**src/rtl/div_pkg.sv**
```systemverilog
// Shared types and defaults for the divider-reconstruction block.
package div_pkg;

    // Default quotient/divisor/remainder width
    localparam int unsigned DIV_W     = 8;
    // Default accumulator width for error statistics
    localparam int unsigned DIV_ACC_W = 32;

    // Saturation ceiling of the default-width accumulators
    localparam logic [DIV_ACC_W-1:0] ACC_SAT_MAX_DEF = '1;

    // Reconstruction FSM states
    typedef enum logic [1:0] {
        S_IDLE,
        S_MUL,
        S_DONE
    } state_e;

endpackage : div_pkg

```
**src/rtl/div_recon_absdiff.sv**
```systemverilog
// Combinational unsigned absolute difference |a - b|, never wraps.
module div_recon_absdiff #(
    parameter int unsigned N = 16
) (
    input  logic [N-1:0] a_i,
    input  logic [N-1:0] b_i,
    output logic [N-1:0] diff_o
);

    // Subtract the smaller operand from the larger one
    always_comb begin
        diff_o = (a_i >= b_i) ? (a_i - b_i) : (b_i - a_i);
    end

endmodule : div_recon_absdiff

```
**src/rtl/div_array_reconstruct_seq.sv**
```systemverilog
// Rebuilds n = q*d + r from a divider result with a W-cycle shift-add
// multiplier, reports |n_ref - n| and keeps saturating error statistics.
module div_array_reconstruct_seq
    import div_pkg::*;
#(
    parameter int unsigned W     = DIV_W,
    parameter int unsigned ACC_W = DIV_ACC_W
) (
    input  logic             clk,
    input  logic             rst_n,
    input  logic             in_valid,
    output logic             in_ready,
    input  logic [W-1:0]     in_q,
    input  logic [W-1:0]     in_d,
    input  logic [W-1:0]     in_r,
    input  logic [2*W-1:0]   in_n_ref,
    output logic             out_valid,
    input  logic             out_ready,
    output logic [2*W-1:0]   out_n,
    output logic [2*W-1:0]   out_err,
    input  logic             clr,
    output logic [ACC_W-1:0] err_sum,
    output logic [ACC_W-1:0] sample_cnt
);

    localparam int unsigned NW = 2 * W;
    localparam int unsigned KW = (W > 1) ? $clog2(W) : 1;
    // Wide enough to hold err_sum + out_err without losing the carry
    localparam int unsigned SW = ((ACC_W > NW) ? ACC_W : NW) + 1;
    localparam logic [ACC_W-1:0] SAT_MAX = '1;

    state_e           state_q;
    logic [W-1:0]     q_q;
    logic [W-1:0]     d_q;
    logic [NW-1:0]    nref_q;
    logic [NW-1:0]    acc_q;
    logic [KW-1:0]    k_q;
    logic             in_ready_q;
    logic             out_valid_q;
    logic [NW-1:0]    out_n_q;
    logic [NW-1:0]    out_err_q;
    logic [ACC_W-1:0] err_sum_q;
    logic [ACC_W-1:0] sample_cnt_q;

    logic [NW-1:0]    add_term;
    logic [NW-1:0]    acc_d;
    logic [NW-1:0]    err_d;
    logic             last_bit;
    logic             done_hs;
    logic [SW-1:0]    sum_wide;
    logic [ACC_W-1:0] err_sum_d;
    logic [ACC_W-1:0] sample_cnt_d;

    // Partial product for the current quotient bit and the next accumulator value
    always_comb begin
        add_term = '0;
        if (q_q[k_q]) begin
            add_term = NW'(d_q) << k_q;
        end
        acc_d    = acc_q + add_term;
        last_bit = (k_q == KW'(W - 1));
        done_hs  = (state_q == S_DONE) && out_valid_q && out_ready;
    end

    // Error of the final accumulator value, registered on the last MUL cycle
    div_recon_absdiff #(
        .N (NW)
    ) u_absdiff (
        .a_i    (nref_q),
        .b_i    (acc_d),
        .diff_o (err_d)
    );

    // Saturating next values for the statistics accumulators
    always_comb begin
        sum_wide  = SW'(err_sum_q) + SW'(out_err_q);
        err_sum_d = (sum_wide > SW'(SAT_MAX)) ? SAT_MAX : sum_wide[ACC_W-1:0];
        sample_cnt_d = (sample_cnt_q == SAT_MAX) ? SAT_MAX : sample_cnt_q + ACC_W'(1);
    end

    // Control FSM, shift-add datapath and registered result outputs
    always_ff @(posedge clk or negedge rst_n) begin
        if (!rst_n) begin
            state_q     <= S_IDLE;
            q_q         <= '0;
            d_q         <= '0;
            nref_q      <= '0;
            acc_q       <= '0;
            k_q         <= '0;
            in_ready_q  <= 1'b0;
            out_valid_q <= 1'b0;
            out_n_q     <= '0;
            out_err_q   <= '0;
        end else begin
            case (state_q)
                S_IDLE: begin
                    in_ready_q <= 1'b1;
                    if (in_valid && in_ready_q) begin
                        q_q        <= in_q;
                        d_q        <= in_d;
                        nref_q     <= in_n_ref;
                        acc_q      <= NW'(in_r);
                        k_q        <= '0;
                        in_ready_q <= 1'b0;
                        state_q    <= S_MUL;
                    end
                end
                S_MUL: begin
                    acc_q <= acc_d;
                    k_q   <= k_q + KW'(1);
                    if (last_bit) begin
                        out_valid_q <= 1'b1;
                        out_n_q     <= acc_d;
                        out_err_q   <= err_d;
                        state_q     <= S_DONE;
                    end
                end
                S_DONE: begin
                    if (out_ready) begin
                        out_valid_q <= 1'b0;
                        in_ready_q  <= 1'b1;
                        state_q     <= S_IDLE;
                    end
                end
                default: begin
                    state_q    <= S_IDLE;
                    in_ready_q <= 1'b0;
                end
            endcase
        end
    end

    // Error statistics; clear takes priority over a coincident result handshake
    always_ff @(posedge clk or negedge rst_n) begin
        if (!rst_n) begin
            err_sum_q    <= '0;
            sample_cnt_q <= '0;
        end else if (clr) begin
            err_sum_q    <= '0;
            sample_cnt_q <= '0;
        end else if (done_hs) begin
            err_sum_q    <= err_sum_d;
            sample_cnt_q <= sample_cnt_d;
        end
    end

    assign in_ready   = in_ready_q;
    assign out_valid  = out_valid_q;
    assign out_n      = out_n_q;
    assign out_err    = out_err_q;
    assign err_sum    = err_sum_q;
    assign sample_cnt = sample_cnt_q;

endmodule : div_array_reconstruct_seq

```
**config.mk**
```make
export PLATFORM = ihp-sg13g2
export DESIGN_NAME = div_array_reconstruct_seq
export DESIGN_NICKNAME = d
export VERILOG_FILES = /design/src/rtl/div_pkg.sv /design/src/rtl/div_recon_absdiff.sv /design/src/rtl/div_array_reconstruct_seq.sv
export SDC_FILE = /design/constraint.sdc
export NUM_CORES = 1
export LEC_CHECK = 0
export BUFFER_PORTS_ARGS = -buffer_cell sg13g2_buf_2
export CAP_MARGIN = 10
export CORE_AREA = 18 18 230 286
export CTS_CLUSTER_SIZE = 7
export DETAILED_ROUTE_END_ITERATION = 12
export DIE_AREA = 0 0 248 304
export PLACE_DENSITY = 0.54
export SLEW_MARGIN = 20
export SYNTH_ARGS = -nofsm -noshare
export SYNTH_HDL_FRONTEND = slang
export SYNTH_SLANG_ARGS = --single-unit
```
**constraint.sdc**
```tcl
create_clock -name clk -period 4.8 [get_ports clk]
set_input_delay 0.96 -clock clk [delete_from_list [all_inputs] [get_ports clk]]
set_output_delay 0.96 -clock clk [all_outputs]
set_load 0.02 [all_outputs]
```
# Word level (Yosys, flattened, before mapping)

Cells that the tools add are included.

Magnitude comparators: 3
Add/subtract/negate cells: 6
Reduce and logical (&&, ||, !) cells: 13
Bitwise gates (word level): 1
Eq/ne operators: 7
Multiplexer cells: 24
Shifts and indexed selects: 1

Operators with widths:

| cell                  | count |
|---|---|
| $mux 32               | 6 |
| $mux 16               | 3 |
| $add 32x16->33        | 1 |
| $gt 33x32->1 const B  | 1 |
| $add 32x1->32 const B | 1 |
| $eq 32x32->1 const B  | 1 |
| $pmux 16 s2           | 1 |
| $sub 16x16->16        | 2 |
| $add 16x16->16        | 1 |
| $ge 16x16->1          | 1 |
| $shl 8x3->16          | 1 |
| $reduce_and 2->1      | 4 |
| $mux 2                | 3 |
| $ne 2x2->1 const B    | 3 |
| $pmux 2 s3            | 1 |
| $pmux 3 s2            | 1 |
| $reduce_and 3->1      | 2 |
| $reduce_bool 2->1     | 3 |
| $mux 1                | 5 |
| $lt 3x4->1 const B    | 1 |
| $add 3x1->3 const B   | 1 |
| $bmux 1 s3            | 1 |
| $eq 3x3->1 const B    | 1 |
| $logic_and 1x1->1     | 3 |
| other kinds (7)       | 7 |

Output and inout port bits: 98
Flip-flop bits (word level): 151
Input bits: 45

# Logic depth before layout (Yosys ltp)

Gate-level depths: netlist of the first run.

Depth after elaboration: 6
Gate-level depth with buffers: 25

# Modules after synthesis

Synthesis of the first run repeated with hierarchy kept, for this count alone.

Cell total of the unflattened synthesis: 1,274
Area total of the unflattened synthesis: 18,903.4 µm²

By module, submodules not included:

| module                    | area each (µm²) | cells an instance | times used |
|---|---|---|---|
| div_array_reconstruct_seq | 16,109.4        | 991               | 1 |
| div_recon_absdiff         | 2,794.0         | 283               | 1 |

# Worst setup path after synthesis of the first run

No wires, ideal clock.

Kind: reg2reg
Start: register k_q[0]
End: register out_err_q[4] (netlist: out_err[4])
Required time: 4,676 ps
Cell stages (with the launch flop): 22
Arrival time: 3,215 ps
Path slack: 1,461 ps
Cell sequence: dfrbpq_1 buf_16 mux2_2 a22oi_1 buf_4 and2_1 buf_8 a221oi_1 a221oi_1 buf_4 o21ai_1 o21ai_1 xnor2_1 xnor2_1 nor4_2 a221oi_1 nor4_2 a22oi_1 nor4_2 buf_8 mux2_1 or4_1

Longest elaborated chain between the ends: 6
Elaborated cells between the ends (all ways): 11

RTL lines:

| item                                           | RTL line                         | text |
|---|---|---|
| start: declaration                             | div_array_reconstruct_seq.sv:37  | `logic [KW-1:0] k_q;` |
| start signal: assignment                       | div_array_reconstruct_seq.sv:110 | `k_q <= k_q + KW'(1);` |
| $bmux 1 s3                                     | div_array_reconstruct_seq.sv:57  | `if (q_q[k_q]) begin` |
| $mux 1 (implied by the code)                   | div_array_reconstruct_seq.sv:57  |  |
| $mux 16                                        | div_array_reconstruct_seq.sv:57  |  |
| $add 16x16->16                                 | div_array_reconstruct_seq.sv:60  | `acc_d = acc_q + add_term;` |
| $sub 16x16->16 or $ge 16x16->1 (tied branches) | div_recon_absdiff.sv:12          | `diff_o = (a_i >= b_i) ? (a_i - b_i) : (b_i - a_i);` |
| $mux 16                                        | div_recon_absdiff.sv:12          |  |
| end signal: assignment                         | div_array_reconstruct_seq.sv:114 | `out_err_q <= err_d;` |
| end: declaration                               | div_array_reconstruct_seq.sv:41  | `logic [NW-1:0] out_err_q;` |

Parallel ways exist; a longest one is shown, timed or not. The select of a mux whose other input is x is not followed.
A chain may end at the register's enable or synchronous reset.

# Worst setup path in the final report of the first run

Start: register k_q[0]
End: register out_err_q[2] (netlist: out_err[2])

The elaborated chain is that of the path after synthesis.

==> metrics.cfg, run 1 <==
[critical_path]
critPathRequiredTime_ns=5.04
regToRegStartpoint=k_q[0]
ff2ff_setup_slack_ns=0.48
path_buf_inv=4
crit_family=compound AO/OA/AOI/OAI gates
critPathLaunchType=flop
endpoint=out_err[2]
critical_path_class=reg -> reg
r2r_cells=20
r2r-end=out_err[2]
cp_slowest_cell=nor4_2
critPathMaxStageDelay_ns=0.40
crit_chain=buf_2, mux2_1, a22oi_1, buf_1, a21oi_1, a221oi_1, a221oi_1, buf_8, o21ai_1, nand4_1, xnor2_1, xnor2_1, nor4_2, a221oi_1, nor4_2, a22oi_1, nor4_2, buf_1, mux4_1, o21ai_1
critPathCaptureType=flop
crit_arrival_ns=4.56
crit_start=k_q[0]
crit_cells=20
worst-path-max-fanout=8

[clock_tree]
ctsHoldBuffers=0
clk_pin_slew_ns=0.03
cts_resized=0
cts_tree=built
cts.root.buffer_cell=buf_8
cts_setup_buffers=0
cts_buffers=49
h-tree-depth=5
clk_latency_ns=0.38
clk_path_buf_depth=3
cts_num_sinks=151

[power_and_ir_drop]
combinationalPowerShare_pct=44.5
switching_share_pct=37.4
power_density_nw_per_um2=321
power.total_mw=7.02
p_leak_nw=2240
p_sw_mw=2.63
internal-power_mw=4.39
pwr-share-clk_pct=20.9
p_seq_share_pct=34.7
ir_worst_vdd_v=0.00955

[outcome]
status=finished, violations left
violations=max-fanout violations

[timing]
drv_fanout=1
rsz0062_at_grt=no
max_freq_mhz=231
relSlewSlack_pct=75.7
finalCritPeriodShare_pct=90.0
tightest_slew_ns=0.608
fin_setup_tns_ns=0
hold_viol=0
drv_slew=0
setup_viol=0
period_needed_ns=4.32
worst_clock_skew_ns=0.00921

[routing]
ant_nets=0
routed_wl_mm=44.6
dr_total_vias=10100
dr.pass1.iters=4
drc=0
wl_per_cell_um=29.3
drtIter0Drc=561
via_per_inst=6.67

[logic_synthesis]
synthFlopType=dfrbpq_1
seq_area_frac_synth_pct=38.1
synth_cells=1339
synth_cell_types=38
ys_ff_latch=151
syn_area_sq_um=19400
synthesis.nets=1384
syn_avg_cell_area_sq_um=14.5
yosysWarnings=1

[min_path]
hold_path_class=reg -> reg

[global_route]
grt_start_max_net_pins=17
antenna_found_initial=0
grt_pass1_vias=10000
overflow=0
grt_pass1_wl_mm=68.7
track_usage_pct=7.74

[die]
taps=0
num_rows=70
initial_core_util_pct=34.7
die_y_um=304
die_x_um=248
dieArea_sq_um=75400
pin_count=143
coreArea_sq_um=56000

[placed_design]
placed_cell_area_sq_um=20300
placed_cells=1461
port_buffers=142
gp_congestion=0.482
hpwl_mm=35.4

[finish]
syn2layout_area_growth_pct=12.7
fin_nets=1559
drive_gt1_share_pct=13.8
finalInstanceArea_sq_um=21900
final_cells=1521
final_util_pct=39.1
antenna_cells=0

[run]
cap_violations=0

cells by family after synthesis:
| kind of cell | share of synthesized area (%) |
|---|---|
| DFF | 38.1 |
| and+or+nand+nor | 27.5 |
| muxes | 6.80 |
| AOI/OAI and AO/OA | 16.6 |
| buffers and inverters | 7.37 |
| xor gates and xnor gates | 3.66 |
per-stage QoR:
stage	hold WS, ns	setup WS (ns)
6_report	0.283	0.479
5_1_grt	0.300	0.109
4_1_cts	0.288	0.322
3_5_place_dp	0.281	0.346
3_3_place_gp	0.273	0.466
2_1_floorplan	0.283	1.46
power groups by stage:
| stage | Clock [mW] | Combinational (mW) | Sequential [mW] |
|---|---|---|---|
| after floorplan | 0 | 2.55 | 2.36 |
| after global placement | 0 | 3.08 | 2.45 |
| after detailed placement | 0 | 3.11 | 2.46 |
| after CTS | 1.49 | 3.12 | 2.44 |
| after global routing | 1.54 | 3.48 | 2.48 |
| final | 1.46 | 3.12 | 2.43 |
worst min path at each step:
stage | from | to | slack [ns] | cells after the start
floorplan | acc_q[10] | acc_q[10] | 0.28 | 2
global placement | out_n[0] | out_n[0] | 0.27 | 2
detailed placement | out_n[10] | out_n[10] | 0.28 | 2
CTS | out_n[2] | out_n[2] | 0.29 | 2
global route | out_n[2] | out_n[2] | 0.30 | 2
finish | out_n[12] | out_n[12] | 0.28 | 2
synthesized netlist by cell type (2+ instances only):
library cell	instances	area share, %
a21o_1	31	2.0
a21oi_1	85	4.0
a221oi_1	44	3.3
a22oi_1	23	1.3
and2_1	50	2.3
and3_1	28	1.8
and4_1	12	0.90
buf_1	88	3.3
buf_16	3	0.70
buf_2	8	0.37
buf_4	7	0.52
buf_8	5	0.61
dfrbpq_1	151	38
inv_1	67	1.9
mux2_1	58	5.4
mux2_2	2	0.21
mux4_1	6	1.2
nand2_1	142	5.3
nand2_2	2	0.11
nand2b_1	15	0.70
nand3_1	53	2.5
nand3b_1	6	0.39
nand4_1	45	2.5
nor2_1	99	3.7
nor2_2	2	0.11
nor2b_1	16	0.75
nor2b_2	4	0.26
nor3_1	52	2.4
nor4_1	9	0.50
nor4_2	4	0.45
o21ai_1	127	5.9
or2_1	16	0.75
or3_1	15	0.98
or4_1	13	0.97
xnor2_1	39	2.9
xor2_1	10	0.75
layout make-up:
cell class	instances	area [sq um]
fillers	3585	34100
multi-input cells	1010	10600
flip-flops and latches	151	7400
repair buffers	235	1980
clock buffers	49	1500
inverters	67	365
clock inverters	9	49.0
cells in the final DEF (no fill, tap or decap), types with 53 or more instances in the layout:
master,synthesis,layout
buf_1,88,90
mux2_1,58,58
buf_2,8,144
nor2_1,99,99
o21ai_1,127,127
inv_1,67,76
nand2_1,142,142
dfrbpq_1,151,151
nand3_1,53,53
a21oi_1,85,85
flip-flops by register name, summed over array words and instances (netlist names):
register / count
acc_q: 16
d_q: 8
err_sum: 32
in_ready: 1
k_q: 3
nref_q: 16
out_err: 16
out_n: 16
out_valid: 1
q_q: 8
sample_cnt: 32
state_q: 2
layer usage:
| layer | global-route usage [%] | wire length [um] | part of all wire, % | vias to the layer above |
|---|---|---|---|---|
| Metal1 | - | - | - | 5217 |
| Metal2 | 19.5 | 23800 | 53 | 4714 |
| Metal3 | 12.1 | 19400 | 44 | 212 |
| Metal4 | 0.0571 | 1360 | 3.1 | 0 |
| Metal5 | 0 | 0 | 0 | - |
tightest hold or removal path, delay by kind of cell (launching register included):
| kind | cells | cell delay, ns |
|---|---|---|
| flops | 1 | 0.17 |
| compound gates | 1 | 0.04 |
| simple gates | 1 | 0.03 |
Power figures use the tool's default switching activity.
==> run 2, diff against run 1 <==
--- a/config.mk
+++ b/config.mk
@@ -5,13 +5,16 @@
 export SDC_FILE = /design/constraint.sdc
 export NUM_CORES = 1
 export LEC_CHECK = 0
+export ABC_AREA = 1
 export BUFFER_PORTS_ARGS = -buffer_cell sg13g2_buf_2
 export CAP_MARGIN = 10
-export CORE_AREA = 18 18 230 286
+export CELL_PAD_IN_SITES_DETAIL_PLACEMENT = 1
+export CELL_PAD_IN_SITES_GLOBAL_PLACEMENT = 1
+export CORE_AREA = 20 20 221 274
 export CTS_CLUSTER_SIZE = 7
 export DETAILED_ROUTE_END_ITERATION = 12
-export DIE_AREA = 0 0 248 304
-export PLACE_DENSITY = 0.54
+export DIE_AREA = 0 0 241 294
+export PLACE_DENSITY = 0.68
 export SLEW_MARGIN = 20
 export SYNTH_ARGS = -nofsm -noshare
 export SYNTH_HDL_FRONTEND = slang
==> metrics.cfg, run 2 <==
[logic_synthesis]
seq_area_frac_synth_pct=42.3  ; +4.2 points
synth_top_area_share_pct=42.3  ; +4.2 points
synthTopCellsByArea=dfrbpq_1, nand2_1, o21ai_1
syn_area_sq_um=17500  ; -10%
synth_cell_types=34  ; -11%
synth_common_cells=nand2_1, inv_1, dfrbpq_1
ys_ff_latch=151  ; unchanged
syn_avg_cell_area_sq_um=13.6  ; -6.1%
yosysWarnings=1  ; unchanged
synthesis.nets=1328  ; -4.0%
synth.most_common_cell=nand2_1
synth_area_leader_cell=dfrbpq_1
synth_cells=1283  ; -4.2%
synthFlopType=dfrbpq_1

[global_route]
grt_start_max_net_pins=17  ; unchanged
track_usage_pct=7.85  ; +0.11 points
grt_pass1_wl_mm=64.5  ; -6.2%
antenna_found_initial=0  ; unchanged
grt_pass1_vias=9238  ; -7.9%
overflow=0  ; unchanged

[critical_path]
critPathLaunchType=flop
r2r-end=out_err[11]
ff2ff_setup_slack_ns=0.90  ; +0.42 ns
crit_top_cell=nand2_2
cp_slowest_cell=nor2_1
regToRegStartpoint=k_q[0]
critical_path_class=reg -> reg
crit_arrival_ns=4.16  ; -0.40 ns
critPathCaptureType=flop
worst-path-max-fanout=8  ; unchanged
critPathRequiredTime_ns=5.06  ; +0.02 ns
critPathMaxStageDelay_ns=0.22  ; -0.18 ns
r2r_cells=37  ; +85%

[finish]
drive_gt1_share_pct=19.2  ; +5.4 points
final_cells=1518  ; -0.20%
fin_nets=1556  ; -0.19%
antenna_cells=0  ; unchanged
final_common_cell=nand2_1
multiInputGateArea_sq_um=8690  ; -18%
n_fill_cell=3644  ; +1.6%
final-seq-area_sq_um=7400  ; unchanged
syn2layout_area_growth_pct=16.7
most-common-layout-cells=nand2_1, inv_1, dfrbpq_1

[min_path]
hold_end=out_n[8]
hold_path_class=reg -> reg
hold_path_depth=2  ; unchanged
min_from=out_n[8]

[routing]
wl_metal3_mm=17.9  ; -7.8%
routed_wl_mm=42.1  ; -5.7%
wl_metal2_mm=23.2  ; -2.4%
drtIter0Drc=353  ; -37%
wl_per_cell_um=27.7  ; -5.5%
dr_total_vias=8834  ; -13%
route.metal4.wl_um=913  ; -33%
drc=0  ; unchanged
dr.pass1.iters=4  ; unchanged
ant_nets=0  ; unchanged
via_per_inst=5.82  ; -13%

[clock_tree]
clk_pin_slew_ns=0.03  ; about the same
clk_latency_ns=0.38  ; about the same
cts_setup_buffers=0  ; unchanged
cts_tree=built
clk_path_buf_depth=3  ; unchanged
cts_buffers=49  ; unchanged
cts_num_sinks=151  ; unchanged
cts.root.buffer_cell=buf_8
h-tree-depth=5  ; unchanged
ctsHoldBuffers=0  ; unchanged
cts_resized=0  ; unchanged

[run]
cap_violations=0  ; unchanged

[timing]
max_freq_mhz=256  ; +11%
relSlewSlack_pct=69.5  ; -6.3 points
holdWs_ns=0.290  ; +0.00701 ns
period_needed_ns=3.90  ; -0.418 ns
worst_clock_skew_ns=0.00963  ; +0.000423 ns
drv_fanout=1  ; unchanged
fin_setup_tns_ns=0  ; unchanged
finalCritPeriodShare_pct=81.3  ; -8.7 points
hold_viol=0  ; unchanged
setup_viol=0  ; unchanged
rsz0062_at_grt=no
layout_setup_ws_ns=0.897  ; +0.418 ns
tightest_slew_ns=0.766  ; +0.157 ns
drv_slew=0  ; unchanged

[placed_design]
dp_slack_ns=0.885  ; +0.538 ns
port_buffers=142  ; unchanged
placed_cells=1460  ; -0.068%
gp_congestion=0.513  ; +6.4%
hpwl_mm=33.9  ; -4.2%

[outcome]
status=finished, violations left
violations=max-fanout violations

[die]
pin_count=143  ; unchanged
taps=0  ; unchanged
num_rows=66  ; -5.7%
initial_core_util_pct=34.9  ; +0.23 points
dieArea_sq_um=70900  ; -6.0%
die_x_um=241  ; -2.8%
coreArea_sq_um=50100  ; -11%
die_y_um=294  ; -3.3%

[power_and_ir_drop]
p_leak_nw=1820  ; -19%
ir_worst_vdd_v=0.0120  ; +25%
power.total_mw=6.84  ; -2.6%
power_density_nw_per_um2=335  ; +4.5%

==> run 2: cell count changes in the layout (fill, tap and decap cells not counted), moves of 28 or more <==
cell	change
inv_1	+85
nand2_1	+77
and2_1	-47
nor3_1	-47
a221oi_1	-43
mux2_1	-42
nand2_2	+42
nand4_1	-40
and3_1	-28
nor2_1	+28
==> run 2: per-layer routing <==
layer	vias up	track usage (%)	part of all wire, %
Metal1	4697	-	-
Metal2	4033	20.1	55
Metal3	104	12.1	43
Metal4	0	0.161	2.2
Metal5	-	0	0
==> run 2: where the power goes <==
part | switching [mW] | internal [mW]
Sequential | 0.177 | 2.18
Clock | 0.469 | 0.994
Combinational | 1.99 | 1.02
==> run 2: critical path, delay by kind of cell, from the launching register on <==
family                    cells  cell delay [ns]
DFF                           1             0.20
and+or+nand+nor              30             2.50
buffers and inverters         5             0.76
xor gates and xnor gates      1             0.21
AOI/OAI and AO/OA             1             0.16
==> run 2: cell type report <==
cell class	count	area share, %
Sequential cell	151	36.2
Clock buffer	49	7.37
Timing Repair Buffer	222	9.16
Clock inverter	9	0.240
Multi-Input combinational cell	926	42.6
Inverter	161	4.41
==> run 2: cells by family (layout without fill, tap and decap cells) <==
kind of cell	Yosys count	in the layout	synth area share, %
multiplexers	16	16	1.66
AND/OR/NAND/NOR	555	555	26.5
XOR/XNOR	68	68	5.65
flip-flops	151	151	42.3
AO/OA/AOI/OAI	287	287	15.9
buffers and inverters	206	441	7.97
==> run 2: worst max path at each step <==
stage                    start     endpoint  slack (ns)
CTS                     k_q[0]  out_err[11]        0.87
global route            k_q[0]  out_err[11]        0.44
detailed placement      k_q[0]  out_err[11]        0.88
global placement        k_q[0]  out_err[11]        1.00
floorplan           err_sum[0]  err_sum[15]        1.71
finish                  k_q[0]  out_err[11]        0.90
==> run 2: through the flow <==
step	util, %	instance area (sq um)
after detailed placement	37.7	18900
after CTS	40.8	20400
after floorplan	-	17500
after global routing	40.8	20400
after global placement	37.7	18900
final	40.8	20400
==> run 3, diff against run 2 <==
==> constraint.sdc (replaced) <==
create_clock -name clk -period 4.04 [get_ports clk]
set_input_delay 0.808 -clock clk [delete_from_list [all_inputs] [get_ports clk]]
set_output_delay 0.808 -clock clk [all_outputs]
set_load 0.02 [all_outputs]
==> metrics.cfg, run 3 (same netlist as run 2, synthesis figures left out) <==
[critical_path]
critical_path_class=reg -> reg
critPathMaxStageDelay_ns=0.24  ; +0.02 ns
cp_slowest_cell=dfrbpq_2
critPathRequiredTime_ns=4.29  ; -0.77 ns
critPathCaptureType=flop
crit_family=simple AND/OR/NAND/NOR gates
path_buf_inv=4  ; -1
worst-path-max-fanout=8  ; unchanged
crit_top_cell=nand2_2
critPathLaunchType=flop
crit_arrival_ns=3.90  ; -0.26 ns

[routing]
ant_nets=0  ; unchanged
wl_per_cell_um=27.0  ; -2.6%
dr.pass1.iters=4  ; unchanged
routed_wl_mm=41.4  ; -1.5%
via_per_inst=5.71  ; -1.8%
drtIter0Drc=403  ; +14%
drc=0  ; unchanged
dr_total_vias=8769  ; -0.74%

[timing]
worst_clock_skew_ns=0.00731  ; -0.00232 ns
tightest_slew_ns=0.576  ; -0.190 ns
setup_viol=0  ; unchanged
drv_slew=0  ; unchanged
relSlewSlack_pct=77.0  ; +7.6 points
drv_fanout=1  ; unchanged
period_needed_ns=3.65  ; -0.255 ns
max_freq_mhz=274  ; +7.0%
hold_viol=0  ; unchanged
holdWs_ns=0.292  ; +0.00143 ns
finalCritPeriodShare_pct=90.3  ; +9.0 points

[clock_tree]
cts_num_sinks=151  ; unchanged
clk_path_buf_depth=3  ; unchanged
clk_latency_ns=0.38  ; about the same
cts.root.buffer_cell=buf_8
clk_pin_slew_ns=0.03  ; about the same
ctsHoldBuffers=0  ; unchanged
cts_tree=built
h-tree-depth=5  ; unchanged
cts_buffers=49  ; unchanged

[global_route]
antenna_found_initial=0  ; unchanged
track_usage_pct=7.74  ; -0.11 points
grt_pass1_vias=9234  ; -0.043%
grt_start_max_net_pins=17  ; unchanged
overflow=0  ; unchanged
grt_pass1_wl_mm=63.6  ; -1.4%

[finish]
final_cells=1535  ; +1.1%
final_common_cell=nand2_1
antenna_cells=0  ; unchanged
fin_nets=1573  ; +1.1%
most-common-layout-cells=nand2_1, inv_1, dfrbpq_1, buf_2, o21ai_1
syn2layout_area_growth_pct=17.6
drive_gt1_share_pct=19.6  ; +0.44 points

[power_and_ir_drop]
power.total_mw=8.12  ; +19%
p_leak_nw=1800  ; -0.97%
power_density_nw_per_um2=395  ; +18%
ir_worst_vdd_v=0.0138  ; +15%

[die]
die_y_um=294  ; unchanged
taps=0  ; unchanged
num_rows=66  ; unchanged
coreArea_sq_um=50100  ; unchanged
die_x_um=241  ; unchanged
initial_core_util_pct=34.9  ; unchanged
dieArea_sq_um=70900  ; unchanged
pin_count=143  ; unchanged

[placed_design]
placed_cells=1462  ; +0.14%
port_buffers=142  ; unchanged
hpwl_mm=33.8  ; -0.32%
gp_congestion=0.514  ; +0.12%

[outcome]
status=finished, violations left
violations=max-fanout violations

[min_path]
hold_path_class=reg -> reg

[run]
cap_violations=0  ; unchanged

-- run 3: changes by cell type in the layout (fill, tap and decap cells not counted), sizes merged --
cell / delta
buf: +17
-- run 3: path summary, 6_finish.rpt --
path	start	end	slack [ns]	depth (start not counted)
setup / recovery	k_q[0]	out_err[10]	0.39	38
hold / removal	acc_q[10]	acc_q[10]	0.29	2
setup reg to reg	k_q[0]	out_err[10]	0.39	38
hold reg to reg	acc_q[10]	acc_q[10]	0.29	2
max in group asynchronous	rst_n	out_n[13]	2.33	6
min in group asynchronous	rst_n	err_sum[6]	0.71	1
-- run 3: worst register-to-register path: cells and delay by family, from the launching register on --
kind,cells,stage delay (ns)
and+or+nand+nor,26,1.90
AOI/OAI and AO/OA,6,0.68
buffers and inverters,4,0.47
xor gates and xnor gates,2,0.28
DFF,1,0.24
-- run 3: routing by layer --
| layer | routed length (um) | vias to the layer above | track usage (%) |
|---|---|---|---|
| Metal5 | 0 | - | 0 |
| Metal4 | 762 | 0 | 0.148 |
| Metal3 | 17900 | 83 | 12.1 |
| Metal2 | 22800 | 3955 | 19.5 |
| Metal1 | - | 4731 | - |
-- run 3: metrics by stage --
stage | area, sq um | TNS [ns] | setup slack (ns) | utilization [%]
after CTS | 20400 | 0 | 0.160 | 40.8
after floorplan | 17500 | 0 | 0.953 | -
after global placement | 18900 | 0 | 0.251 | 37.7
final | 20600 | 0 | 0.393 | 41.1
after global routing | 20600 | -0.00223 | -0.00223 | 41.1
after detailed placement | 18900 | 0 | 0.187 | 37.7
-- run 3: repair_timing --
action                                  CTS  global route
setup buffers                             0            15
resized for setup                         0             7
endpoints found under the setup margin    0            33
-- run 3: layout make-up --
type	instances	area, sq um
sequential	151	7400
clock inverter	9	49.0
multi-input combinational	926	8700
fill	3692	29500
clock buffer	49	1500
inverter	161	900
timing repair buffer	239	2010
-- run 3: where the power goes --
| part | internal (mW) | switching [mW] | total (mW) |
|---|---|---|---|
| Clock | 1.18 | 0.540 | 1.72 |
| Sequential | 2.60 | 0.225 | 2.82 |
| Combinational | 1.23 | 2.35 | 3.58 |
